### config.mk
export PLATFORM = asap7
export DESIGN_NAME = regfile_wb_arb
export DESIGN_NICKNAME = d
export VERILOG_FILES = /design/src/rtl/regfile_pkg.sv /design/src/rtl/regfile_wb_arb_rr_arbiter.sv /design/src/rtl/regfile_wb_arb.sv
export SDC_FILE = /design/constraint.sdc
export NUM_CORES = 1
export LEC_CHECK = 0
export BUFFER_PORTS_ARGS = -buffer_cell BUFx2_ASAP7_75t_R
export CAP_MARGIN = 5
export CORE_MARGIN = 1
export CORE_UTILIZATION = 45
export CORNER = TC
export CTS_CLUSTER_SIZE = 12
export DETAILED_ROUTE_END_ITERATION = 6
export GPL_ROUTABILITY_DRIVEN = 0
export MAX_ROUTING_LAYER = M5
export PLACE_DENSITY = 0.77
export SLEW_MARGIN = 20
export SYNTH_ARGS = -nofsm -noshare
export SYNTH_HDL_FRONTEND = slang
export SYNTH_HIERARCHICAL = 1
export SYNTH_MINIMUM_KEEP_SIZE = 0
export SYNTH_SLANG_ARGS = --single-unit
### constraint.sdc
# times in ps, capacitances in fF
create_clock -name btn -period 615 [get_ports btn]
set_input_delay 61.5 -clock btn [delete_from_list [all_inputs] [get_ports btn]]
set_output_delay 61.5 -clock btn [all_outputs]
set_load 10 [all_outputs]
### src/rtl/regfile_pkg.sv
// Shared register-file definitions: index/data widths, register count and the
// write-back output-stage record used by the arbiter, register file and issue stage.
package regfile_pkg;
   localparam int unsigned REG_W = 5;
   localparam int unsigned DAT_W = 32;
   localparam int unsigned NREG  = 32;
   localparam int unsigned GID_W = 3;

   typedef struct packed {
      logic             valid;
      logic [REG_W-1:0] regW;
      logic [DAT_W-1:0] Wdat;
      logic [GID_W-1:0] grant_id;
   } wb_stage_t;
endpackage

### src/rtl/regfile_wb_arb_rr_arbiter.sv
// Combinational round-robin arbiter: search begins one past ptr and wraps; returns
// a one-hot grant plus its encoded index. Shared with the memory-port arbiter.
module rr_arbiter #(
   parameter  int unsigned N  = 3,
   localparam int unsigned IW = (N > 1) ? $clog2(N) : 1
) (
   input  logic [N-1:0]  req,
   input  logic [IW-1:0] ptr,
   output logic [N-1:0]  grant,
   output logic [IW-1:0] idx,
   output logic          any
);

   int unsigned j;

   always_comb begin
      grant = '0;
      idx   = '0;
      any   = 1'b0;
      j     = 0;
      for (int unsigned k = 1; k <= N; k++) begin
         j = (32'(ptr) + k) % N;
         if (!any && req[j]) begin
            grant[j] = 1'b1;
            idx      = IW'(j);
            any      = 1'b1;
         end
      end
   end

endmodule

### src/rtl/regfile_wb_arb.sv
// Round-robin write-back arbiter with a one-entry output stage driving the
// register file write port. Optional pending-write scoreboard: REGFILE_WB_SCOREBOARD_EN.
module regfile_wb_arb #(
   parameter int unsigned NREQ  = 3,
   parameter int unsigned REG_W = 5,
   parameter int unsigned DAT_W = 32
) (
   input  logic                  btn,
   input  logic                  rst,
   input  logic                  hold,
   input  logic [NREQ-1:0]       req_valid,
   input  logic [NREQ*REG_W-1:0] req_regW,
   input  logic [NREQ*DAT_W-1:0] req_dat,
   output logic [NREQ-1:0]       req_ready,
   output logic [REG_W-1:0]      regW,
   output logic [DAT_W-1:0]      Wdat,
   output logic                  RegWrite,
   output logic [2:0]            grant_id
`ifdef REGFILE_WB_SCOREBOARD_EN
   ,
   input  logic                  rsv_valid,
   input  logic [REG_W-1:0]      rsv_reg,
   output logic [31:0]           pending
`endif
);

   localparam int unsigned PW = $clog2(NREQ);

   regfile_pkg::wb_stage_t stage_q, stage_d;
   logic [PW-1:0]   ptr_q, ptr_d;
   logic [NREQ-1:0] arb_req;
   logic [NREQ-1:0] grant;
   logic [PW-1:0]   win_idx;
   logic            win_any;

   // Reset also masks grants so req_ready reads 0 while rst is high.
   assign arb_req = req_valid & {NREQ{~(hold | rst)}};

   rr_arbiter #(.N(NREQ)) u_arb (
      .req   (arb_req),
      .ptr   (ptr_q),
      .grant (grant),
      .idx   (win_idx),
      .any   (win_any)
   );

   always_comb begin
      stage_d = stage_q;
      ptr_d   = ptr_q;
      if (!hold) begin
         if (win_any) begin
            stage_d.valid    = 1'b1;
            stage_d.regW     = req_regW[32'(win_idx)*REG_W +: REG_W];
            stage_d.Wdat     = req_dat[32'(win_idx)*DAT_W +: DAT_W];
            stage_d.grant_id = 3'(win_idx);
            ptr_d            = win_idx;
         end else begin
            stage_d.valid = 1'b0;
         end
      end
   end

   always_ff @(posedge btn or posedge rst) begin
      if (rst) begin
         stage_q <= '0;
         ptr_q   <= PW'(NREQ - 1);
      end else begin
         stage_q <= stage_d;
         ptr_q   <= ptr_d;
      end
   end

   assign req_ready = grant;
   assign regW      = stage_q.regW;
   assign Wdat      = stage_q.Wdat;
   assign grant_id  = stage_q.grant_id;
   assign RegWrite  = stage_q.valid & ~hold & (stage_q.regW != '0);

`ifdef REGFILE_WB_SCOREBOARD_EN
   logic [regfile_pkg::NREG-1:0] pending_q, pending_d;

   // Clear applied before set so a same-index reservation wins.
   always_comb begin
      pending_d = pending_q;
      if (RegWrite) pending_d[regW] = 1'b0;
      if (rsv_valid && (rsv_reg != '0)) pending_d[rsv_reg] = 1'b1;
      pending_d[0] = 1'b0;
   end

   always_ff @(posedge btn or posedge rst) begin
      if (rst) pending_q <= '0;
      else     pending_q <= pending_d;
   end

   assign pending = pending_q;
`endif

endmodule

## Word-level counts from Yosys, hierarchy flattened

Index checks and enable logic that the tools add are counted.

- Logic and storage cells: 59
- Bits of input ports: 117
- Output and inout port bits: 44
- Flip-flop bits (word level): 42

- Shift-type cells: 2
- Reduce and logical (&&, ||, !) cells: 9
- Add/sub/neg operators: 3
- Multiply operators: 1
- Order comparisons: 6
- Bitwise gates (word level): 8
- Divide/modulo/power cells: 3
- Mux-type cells: 22

Operators by type and width:

| operator | count |
|---|---|
| $ge A32 B1 Y1 const B | 3 |
| $lt A32 B3 Y1 const B | 3 |
| $mod A32 B2 Y32 const B | 3 |
| $shiftx A96 B8 Y32 | 1 |
| $shiftx A15 B6 Y5 | 1 |
| $mux W1 | 10 |
| $mux W3 | 3 |
| $add A2 B2 Y3 const B | 2 |
| $bmux W1 S2 | 3 |
| $demux W1 S2 | 3 |
| $mux W2 | 3 |
| $or A3 B3 Y3 | 2 |
| $logic_and A1 B1 Y1 | 5 |
| $mul A2 B3 Y5 const B | 1 |
| $reduce_bool A5 Y1 | 1 |
| $add A2 B1 Y3 const B | 1 |
| $and A3 B3 Y3 | 1 |
| $and A1 B1 Y1 | 2 |
| $logic_not A1 Y1 | 2 |
| $not A1 Y1 | 2 |
| $reduce_and A2 Y1 | 1 |
| $or A1 B1 Y1 | 1 |

## Logic depth before layout (Yosys ltp)

Gate-level depths: netlist of the first run.

- Depth after elaboration: 14
- Gate-level depth with buffers: 12
- Depth with buffers taken out: 9

## Hierarchy

Netlist of the first run, hierarchy kept.

Modules (own cells, without submodules):

| module | area an instance (um^2) | instances | cells an instance | sequential area each (um^2) |
|---|---|---|---|---|
| regfile_wb_arb | 42.967 | 1 | 313 | 15.542 |
| rr_arbiter | 1.356 | 1 | 15 | 0.000 |

## Least setup slack after synthesis of the first run

No wires, ideal clock.

- Path type: input port to flip-flop
- Start: input hold
- End: register stage_q (netlist bit Wdat[16])
- Path slack: 246.2 ps
- Stages on the path: 9
- Data required time: 588.7 ps
- Arrival: 342.5 ps
- Path buffers: 2
- Library setup time: 26.3 ps
- Cell sequence: NOR2x1 -> AND2x2 -> AO21x1 -> AOI221x1 -> BUFx2 -> INVx2 -> BUFx3 -> AOI221x1 -> AOI21x1

- Cells in the longest elaborated chain, start to end: 13
- Elaborated cells between the ends (all ways): 22
- Classes of those cells: 1 x shift; 12 x mux; 4 x bitwise; 5 x reduce/logical

RTL lines:

| element | line | RTL |
|---|---|---|
| from (decl) | regfile_wb_arb.sv:10 | `input logic hold,` |
| $or A1 B1 Y1 * | regfile_wb_arb.sv:37 | `assign arb_req = req_valid & {NREQ{~(hold \| rst)}};` |
| $not A1 Y1 * | regfile_wb_arb.sv:37 |  |
| $and A3 B3 Y3 * | regfile_wb_arb.sv:37 |  |
| net arb_req[0] | regfile_wb_arb.sv:31 | `logic [NREQ-1:0] arb_req;` |
| $bmux W1 S2 | regfile_wb_arb_rr_arbiter.sv:23 | `if (!any && req[j]) begin` |
| $mux W1 (implied by the code) | regfile_wb_arb_rr_arbiter.sv:23 |  |
| $mux W1 | regfile_wb_arb_rr_arbiter.sv:23 |  |
| $logic_not A1 Y1 | regfile_wb_arb_rr_arbiter.sv:23 |  |
| $logic_and A1 B1 Y1 | regfile_wb_arb_rr_arbiter.sv:23 |  |
| $mux W1 | regfile_wb_arb_rr_arbiter.sv:23 |  |
| $logic_not A1 Y1 | regfile_wb_arb_rr_arbiter.sv:23 |  |
| $logic_and A1 B1 Y1 | regfile_wb_arb_rr_arbiter.sv:23 |  |
| $mux W2 * | regfile_wb_arb_rr_arbiter.sv:23 |  |
| net win_idx[1] | regfile_wb_arb.sv:33 | `logic [PW-1:0] win_idx;` |
| $shiftx A96 B8 Y32 * | regfile_wb_arb.sv:54 | `stage_d.Wdat = req_dat[32'(win_idx)*DAT_W +: DAT_W];` |
| to (signal assigned) | regfile_wb_arb.sv:68 | `stage_q <= stage_d;` |
| to (decl) | regfile_wb_arb.sv:29 | `regfile_pkg::wb_stage_t stage_q, stage_d;` |

Mark *: on every way through the listed nets, which the timed path passes. The rest lies on a longest branch. The select of a mux whose other input is x is not followed.
A chain may end at the register's enable or synchronous reset.

## Worst setup path in the final report of the first run

- Start: register ptr_q[0]
- End: register stage_q (netlist bit Wdat[30])

- Cells in the longest elaborated chain, start to end: 12
- Elaborated cells between the ends (all ways): 24
- Classes of those cells: 3 x add/sub; 3 x div; 1 x shift; 12 x mux; 5 x reduce/logical

RTL lines:

| element | line | RTL |
|---|---|---|
| from (decl) | regfile_wb_arb.sv:30 | `logic [PW-1:0] ptr_q, ptr_d;` |
| from (signal assigned) | regfile_wb_arb.sv:66 | `ptr_q <= PW'(NREQ - 1);` |
| from (signal assigned) | regfile_wb_arb.sv:69 | `ptr_q <= ptr_d;` |
| $add A2 B1 Y3 | regfile_wb_arb_rr_arbiter.sv:22 | `j = (32'(ptr) + k) % N;` |
| $mod A32 B2 Y32 | regfile_wb_arb_rr_arbiter.sv:22 |  |
| $bmux W1 S2 | regfile_wb_arb_rr_arbiter.sv:23 |  |
| $mux W1 (implied by the code) | regfile_wb_arb_rr_arbiter.sv:23 |  |
| $mux W1 | regfile_wb_arb_rr_arbiter.sv:23 |  |
| $logic_not A1 Y1 | regfile_wb_arb_rr_arbiter.sv:23 |  |
| $logic_and A1 B1 Y1 | regfile_wb_arb_rr_arbiter.sv:23 |  |
| $mux W1 | regfile_wb_arb_rr_arbiter.sv:23 |  |
| $logic_not A1 Y1 | regfile_wb_arb_rr_arbiter.sv:23 |  |
| $logic_and A1 B1 Y1 | regfile_wb_arb_rr_arbiter.sv:23 |  |
| $mux W2 or $mux W1 (tied branches) | regfile_wb_arb_rr_arbiter.sv:23 |  |
| $shiftx A96 B8 Y32 or $reduce_and A2 Y1 (tied branches) | n/a |  |

Parallel ways exist; a longest one is shown, timed or not. The select of a mux whose other input is x is not followed.

==> results of run 1 <==
-- through the flow --
step	worst slack (ps)	total power, mW	utilization, %
after floorplan	246	0.241	-
after global placement	190	0.259	56.8
after CTS	223	0.307	57.6
after global routing	200	0.315	57.6
final	223	0.305	57.6
after detailed placement	182	0.260	56.8
-- power by group --
group	leakage (nW)	total [mW]	internal, mW	switching, mW
registers	7.69	0.109	0.0948	0.0137
logic	29.2	0.148	0.0444	0.103
clock network	1.02	0.0487	0.0234	0.0253
-- kinds of logic after synthesis --
| family | Yosys count | synth area share, % |
|---|---|---|
| compound gates | 124 | 37.3 |
| buf+inv | 113 | 17.6 |
| simple gates | 48 | 9.80 |
| flops | 41 | 35.1 |
| other cells | 2 | 0.197 |
-- layout by cell type, fill, tap and decap left out --
master | netlist | routed
BUFx2 | 45 | 165
INVx1 | 44 | 43
AO21x1 | 42 | 42
DFFASRHQNx1 | 41 | 41
TIEHIx1 | 1 | 41
AND2x2 | 40 | 40
AOI221x1 | 38 | 38
AOI21x1 | 37 | 37
INVx2 | 4 | 5
OA21x2 | 4 | 4
OR3x1 | 3 | 3
BUFx10 | 2 | 2
BUFx3 | 9 | 2
INVx3 | 1 | 1
NAND2x2 | 1 | 1
AND2x4 | 1 | 1
OAI21x1 | 1 | 1
NOR2x1 | 1 | 1
AND5x1 | 1 | 1
TIELOx1 | 1 | 1
BUFx6f | 6 | 1
OA211x2 | 1 | 1
AND3x1 | 1 | 1
OAI22x1 | 1 | 1
-- layer usage --
metal  up-vias  global-route usage (%)  wire length, um
M3         250                    16.4              429
M4         107                    2.86              103
M1        1325                       -                -
M7           -                       -                0
M6           0                       -                0
M5           0                    4.85              116
M2        1759                    17.8              332
-- state kept, by name, summed over array words and instances, names as in the netlist --
| signal | cells |
|---|---|
| stage_q | 1 |
| Wdat | 32 |
| grant_id | 1 |
| ptr_q | 2 |
| regW | 5 |
-- cells in the mapped netlist, drive strengths merged --
cell / instances / area share, %
AND2: 41 / 8.2
AND5: 1 / 0.26
AOI21: 37 / 9.7
INV: 49 / 5.0
OA21: 4 / 0.92
BUF: 64 / 13
OR3: 3 / 0.59
DFFASRHQN: 41 / 35
OA211: 1 / 0.26
AND3: 1 / 0.20
AOI221: 38 / 18
OAI22: 1 / 0.33
NAND2: 1 / 0.33
OAI21: 1 / 0.26
AO21: 42 / 8.3
TIELO: 1 / 0.099
NOR2: 1 / 0.20
TIEHI: 1 / 0.099
-- worst max-delay path: cells and delay by family, from the launching register on --
kind                   cells  cell delay, ps
AND/OR/NAND/NOR            1              49
AO/OA/AOI/OAI              4             161
buffers and inverters      3              76
flip-flops                 1              61
-- worst paths after layout --
path / endpoint / slack (ps) / cells after the start
worst max-delay path: Wdat[30]$_DFFE_PP0P_ / 223 / 8
worst min-delay path: Wdat[7]$_DFFE_PP0P_ / 23 / 3
worst max register to register: Wdat[30]$_DFFE_PP0P_ / 223 / 8
worst min register to register: Wdat[14]$_DFFE_PP0P_ / 55 / 1
max in group asynchronous: ptr_q[1]$_DFFE_PP1P_ / 489 / 2
min in group asynchronous: Wdat[24]$_DFFE_PP0P_ / 45 / 2
-- cell type report --
type	count	area share (%)
tie cells	42	3.32
clock buffers	8	1.53
inverters	49	4.06
multi-input cells	172	37.7
well taps	72	3.79
repair buffers	162	21.5
flip-flops and latches	41	28.1
==> metrics, run 1 <==
Final Hold Vio Count 0; post-route minimum period 392 ps; Post-Route WL about 980 um; final setup fails 0; RSZ-0062 raised after global routing no; Clock Sink Count between 40 and 50; Crit. End Element flip-flop; Least-Margin Pin Slew approximately 190 ps; max cap viols 0; worst hold path type input pin to flip-flop; DRC viols 0; CTS Hold Bufs 0; post-route ant nets 0; Max-slew headroom between 40% and 50%; # port buffers between 150 and 200; Layout Nets 590; max incr delay on CP between 70 and 80 ps; DRT Pass-1 Iters 4; cell mode on critical path INVx1; Leak between 30 and 40 nW; Multi-input gate area around 21 sq um; vias around 3400; share of post-route cells with drive strength above 1 between 40% and 50%; Clock Tree Buf Depth 2; Area Growth Syn to Fin 24.9%; Total Routing Usage GR 11.1%; CP max stage cell OA211x2; die height ~12 um; CTS Root Cell BUFx2; Setup crit start kind flip-flop; Iter 0 DRT Violations 43; CTS tree built; worst path required time around 650 ps; grt ovf 0; total negative slack 0 ps; detailed-route wire length per cell between 1.5 and 2 um; H-tree levels 2; Finished Layout Cells roughly 550; placed insts about 540; Synth Warn # 33; Initial Util 46.1%; Pins Over Slew Limit 0; io pins 161; CORE AREA roughly 96 sq um; first-pass GRT wire length between 1.5 and 2 mm; FMAX 2.55 GHz; Seq cells post-synth 41; WS Path Type flip-flop to flip-flop; critical path startpoint ptr_q[0]$_DFFE_PP0P_; area post-placement between 50 and 60 sq um; sequential share of the synthesized area between 30% and 40%; die area 142 sq um; post-CTS repair timing setup buffer count 0; Row Count 36; final period utilization 63.7%; final instance area 55.4 sq um; Hold Path Origin req_dat[71]; number of buffers created by CTS 5; status complete, no violations; Hold WS between 20 and 25 ps; die width between 10 and 15 um; crit-path cells INVx1 -> INVx1 -> AO21x1 -> OA211x2 -> INVx2 -> AND2x4 -> AOI221x1 -> AOI21x1; Worst Path Max Fanout 40; clk_skew approximately 4 ps; Cells after Synth around 330; number of global-route vias before repair roughly 3500; R2R Path Start ptr_q[0]$_DFFE_PP0P_; hpwl dp between 700 and 800 um; CTS resizes 0; Mean Syn Cell Area 0.135 sq um; Clock transition at path regs roughly 37 ps; # fillers 549; synthesized area roughly 44 sq um; largest net degree at the start of global routing 42; post-synth cell types 25; Cell Pwr Density about 5500 nW/um^2; latest clock arrival within the worst-skew pair about 53 ps; crit path DAT between 400 and 500 ps; vias per cell between 6 and 7; Peak VDD IR 1.62 mV; n_diodes 0; Reg area approximately 16 sq um
(Power assumes the default switching activity.)
==> run 2: changes to the inputs <==
clock period = 375 ps   (was 615 ps; I/O delays follow)
==> run 2 against run 1 <==
  * Combinational power grew 68%
  * Count of clock-buffer cells in the layout shrank 1
  * Wire length grew 5.4%
  * Critical path type is now flip-flop to output port
  * Utilization grew 1.9 points
  * Global-route usage grew 0.58 points
==> metrics, run 2 (same netlist as run 1, synthesis figures left out) <==
worst slack at placement around 35 ps; crit-path cells INVx1 -> INVx1 -> AO21x1 -> OA211x2 -> BUFx4f -> BUFx3; crit path DAT about 310 ps; Final Util about three fifths; number of global-route vias before repair ~3600; WS Path Type flip-flop to output port; Peak VDD IR 2.79 mV; Clock transition at path regs 37 ps; Row Count 36; first-pass GRT wire length about 1.6 mm; most frequent cells in the layout BUFx2, INVx1, AO21x1, DFFASRHQNx1, TIEHIx1; post-CTS repair timing setup buffer count 0; die height roughly 12 um; Clock Tree Buf Depth 2; worst path required time 338 ps; CTS Root Cell BUFx2; FMAX around 2.8 GHz; grt ovf 0; Overall Power slightly below 500 uW; share of post-route cells with drive strength above 1 49.5%; final period utilization a little over nine tenths; detailed-route wire length per cell approximately 1.8 um; n_diodes 0; Pins Over Slew Limit 0; worst hold path type input pin to flip-flop; cell mode on critical path INVx1; CTS tree built; largest net degree at the start of global routing 42; Cell Pwr Density about 8600 nW/um^2; post-route ant nets 0; Hold WS between 0.7 and 0.8 ps; # fillers ~500; Leak approximately 40 nW; final setup fails 0; Hold Path Origin req_dat[66]; Total Routing Usage GR 11.7%; Max-slew headroom between 40% and 50%; die area roughly 140 sq um; CP max stage cell DFFASRHQNx1; final setup margin ~23 ps; Least-Margin Pin Slew between 150 and 200 ps; Crit. End Element output port; CORE AREA around 96 sq um; max cap viols 0; clk_skew about 5.4 ps; Initial Util between 40% and 50%; io pins around 160; DRC viols 0; DRT Pass-1 Iters 3; total negative slack 0 ps; # port buffers about 160; die width approximately 12 um; number of buffers created by CTS 5; Final Hold Vio Count 0; latest clock arrival within the worst-skew pair 53 ps; vias per cell about 6.3; critical path startpoint ptr_q[0]$_DFFE_PP0P_; H-tree levels 2; post-route minimum period about 350 ps; Iter 0 DRT Violations 73; hpwl dp just over 800 um; Clock Sink Count a little over 40; max incr delay on CP 62 ps; status complete, no violations; RSZ-0062 raised after global routing no; Worst Path Max Fanout 39; vias roughly 3600; Layout Nets between 600 and 700; most common cell after layout, fill and taps aside BUFx2; Post-Route WL just over 1 mm; Area Growth Syn to Fin 28.9%; R2R Path Start ptr_q[0]$_DFFE_PP0P_; Setup crit start kind flip-flop; max reg flops 32
## run 2: cell count changes in the layout (fill, tap and decap cells not counted)
cell	before	now
BUFx2	165	184
BUFx4f	0	1
BUFx6f	1	4
BUFx10	2	0
BUFx8	0	1
BUFx3	2	3
## run 2: final cells by class
cell class              count  area (sq um)  share of cell area, %
inverters                  49          2.25                   3.93
flip-flops and latches     41          15.5                   27.2
clock buffers               7         0.612                   1.07
repair buffers            186          13.9                   24.4
well taps                  72          2.10                   3.67
tie cells                  42          1.84                   3.21
multi-input cells         172          20.9                   36.5
## run 2: report_power, final
group	internal, mW	switching (mW)
registers	0.156	0.0222
logic	0.0765	0.172
clock network	0.0252	0.0396
total	0.257	0.234
## run 2: worst paths after layout
check	end	slack, ps	depth (start not counted)
hold reg to reg	stage_q[40]$_DFFE_PP0N_	56	1
setup / recovery	req_ready[1]	23	6
setup reg to reg	Wdat[5]$_DFFE_PP0P_	44	7
max in group asynchronous	ptr_q[1]$_DFFE_PP1P_	274	2
hold / removal	Wdat[2]$_DFFE_PP0P_	0.8	3
min in group asynchronous	stage_q[40]$_DFFE_PP0N_	24	2
## run 2: metrics by stage
stage | std cells | instance area [sq um]
after floorplan | 368 | 46.1
after global placement | 542 | 55.0
after detailed placement | 542 | 55.0
after CTS | 554 | 56.0
after global routing | 569 | 57.2
final | 569 | 57.2
## run 2: timing repair
item,in CTS,in global routing
hold endpoints to repair,5,15
gates resized for setup,0,3
setup endpoints to repair,0,1
hold buffers,5,15
## run 2: worst max-delay path: cells and delay by family (launching register included)
kind	cells	cell delay, ps
AO/OA/AOI/OAI	2	61
buffers and inverters	4	135
flip-flops	1	62
## run 2: per-layer routing
metal	vias to the layer above	wire, um	global-route usage [%]
M7	-	0	-
M6	0	0	-
M5	0	103	4.67
M4	105	104	2.34
M3	254	474	17.5
M2	1844	353	19.4
M1	1372	-	-
==> run 3: changes to the inputs <==
CELL_PAD_IN_SITES_DETAIL_PLACEMENT = 2   (was default)
CELL_PAD_IN_SITES_GLOBAL_PLACEMENT = 2   (was default)
CORE_UTILIZATION = 29   (was 45)
PLACE_DENSITY = default   (was 0.77)
PLACE_DENSITY_LB_ADDON = 0.1   (was default)
TNS_END_PERCENT = 5   (was default)
==> run 3 against run 2 <==
  * Utilization is 20 points lower
  * First-iteration DRC count is 15% higher
  * Global-route usage is 2.0 points lower
  * Wire length is 20% higher
  * Cell area is 3.6% higher
  * Total power is 7.2% higher
  * Non-clock buffer count is 14 higher
  * Critical endpoint unchanged
  * Largest cell class unchanged
==> metrics, run 3 (same netlist as run 1, synthesis figures left out) <==
io pins between 150 and 200; placed insts about 560; WS Path Type flip-flop to output port; Leak roughly 42 nW; max reg flops 32; post-route ant nets 0; clk_skew around 3 ps; Clock transition at path regs roughly 24 ps; Final Util 39.6%; largest net degree at the start of global routing 40; max cap viols 0; RSZ-0062 raised after global routing no; H-tree levels 2; Worst Path Max Fanout 39; most common cell after layout, fill and taps aside BUFx2; Pins Over Slew Limit 0; die height 14.4 um; Clock Tree Buf Depth 2; crit path DAT 316 ps; Area Growth Syn to Fin 33.7%; Initial Util between 20 and 30%; final setup margin 21.5 ps; most frequent cells in the layout BUFx2, INVx1, AO21x1, DFFASRHQNx1, TIEHIx1; detailed-route wire length per cell around 2.1 um; CP max stage cell DFFASRHQNx1; die width 14.4 um; final setup fails 0; cell mode on critical path INVx1; DRC viols 0; total negative slack 0 ps; die area 206 sq um; Iter 0 DRT Violations 84; hpwl dp a little over 900 um; number of global-route vias before repair 3926; number of buffers created by CTS 5; DRT Pass-1 Iters 3; CTS Root Cell BUFx4; FMAX 2.83 GHz; Final Hold Vio Count 0; post-route minimum period 353 ps; final instance area just under 60 sq um; worst slack at placement between 30 and 40 ps; Crit. End Element output port; post-CTS repair timing setup buffer count 0; max incr delay on CP slightly below 60 ps; Peak VDD IR ~2.1 mV; area post-placement roughly 56 sq um; latest clock arrival within the worst-skew pair around 57 ps; Layout Nets between 600 and 700; n_diodes 0; first-pass GRT wire length 1.95 mm; CTS tree built; Max-slew headroom between 60% and 70%; crit-path cells INVx1 -> INVx1 -> AO21x1 -> OA211x2 -> BUFx4f -> BUFx3; vias about 3700; share of post-route cells with drive strength above 1 about half; Clock Sink Count just over 40; vias per cell slightly above 6; Total Routing Usage GR around a tenth; Finished Layout Cells between 600 and 700; # port buffers between 150 and 200; Post-Route WL 1.24 mm; worst path required time approximately 340 ps; final period utilization 94.3%; grt ovf 0; CORE AREA roughly 150 sq um; Least-Margin Pin Slew approximately 120 ps; Row Count 45; Setup crit start kind flip-flop; Cell Pwr Density just under 9000 nW/um^2; worst hold path type input pin to flip-flop; status complete, no violations
==> run 3: cell count changes in the layout (fill, tap and decap cells not counted), sizes merged <==
cell,before,now
BUF,193,208
==> run 3: final timing paths <==
kind / start / to / slack, ps / depth (start not counted)
setup / recovery: ptr_q[0]$_DFFE_PP0P_ / req_ready[1] / 22 / 6
hold / removal: req_dat[95] / Wdat[31]$_DFFE_PP0P_ / 2 / 3
setup reg to reg: ptr_q[0]$_DFFE_PP0P_ / Wdat[8]$_DFFE_PP0P_ / 48 / 7
hold reg to reg: Wdat[10]$_DFFE_PP0P_ / Wdat[10]$_DFFE_PP0P_ / 57 / 1
max in group asynchronous: rst / Wdat[4]$_DFFE_PP0P_ / 275 / 5
min in group asynchronous: rst / Wdat[29]$_DFFE_PP0P_ / 14 / 4
==> run 3: critical path: cells and delay by family (launching register included) <==
kind	cells	cell delay, ps
buf+inv	4	136
flops	1	59
compound gates	2	60
==> run 3: what timing repair did <==
action                                  4_1_cts  5_1_grt
gates resized for setup                       1        2
endpoints found under the setup margin        1        1
gates cloned                                  0        0
hold endpoints to repair                     33        0
hold buffers                                 32        0
==> run 3: cell type report <==
cell class	count	area, sq um
inverters	49	2.25
well taps	90	2.62
repair buffers	200	15.0
tie cells	42	1.84
multi-input cells	172	20.9
fillers	974	90.4
clock buffers	8	1.06
flip-flops and latches	41	15.5
==> run 3: metrics by stage <==
step	hold WS [ps]	power (mW)
global route	0.297	0.546
floorplan	42.3	0.396
global placement	44.1	0.430
finish	2.47	0.526
detailed placement	43.9	0.432
CTS	0.00758	0.533
==> run 3: per-layer routing <==
layer	part of all wire [%]	track usage [%]	routed length, um
M4	6.3	2.55	78
M3	44	14.2	547
M6	0	-	0
M5	7.9	3.75	98
M7	0	-	0
M2	41	16.1	513
==> run 3: power breakdown <==
group	leakage [nW]	switching [mW]	internal [mW]
combinational	33.0	0.174	0.0788
sequential	7.69	0.0219	0.156
clock	1.38	0.0422	0.0530
total	42.1	0.238	0.288
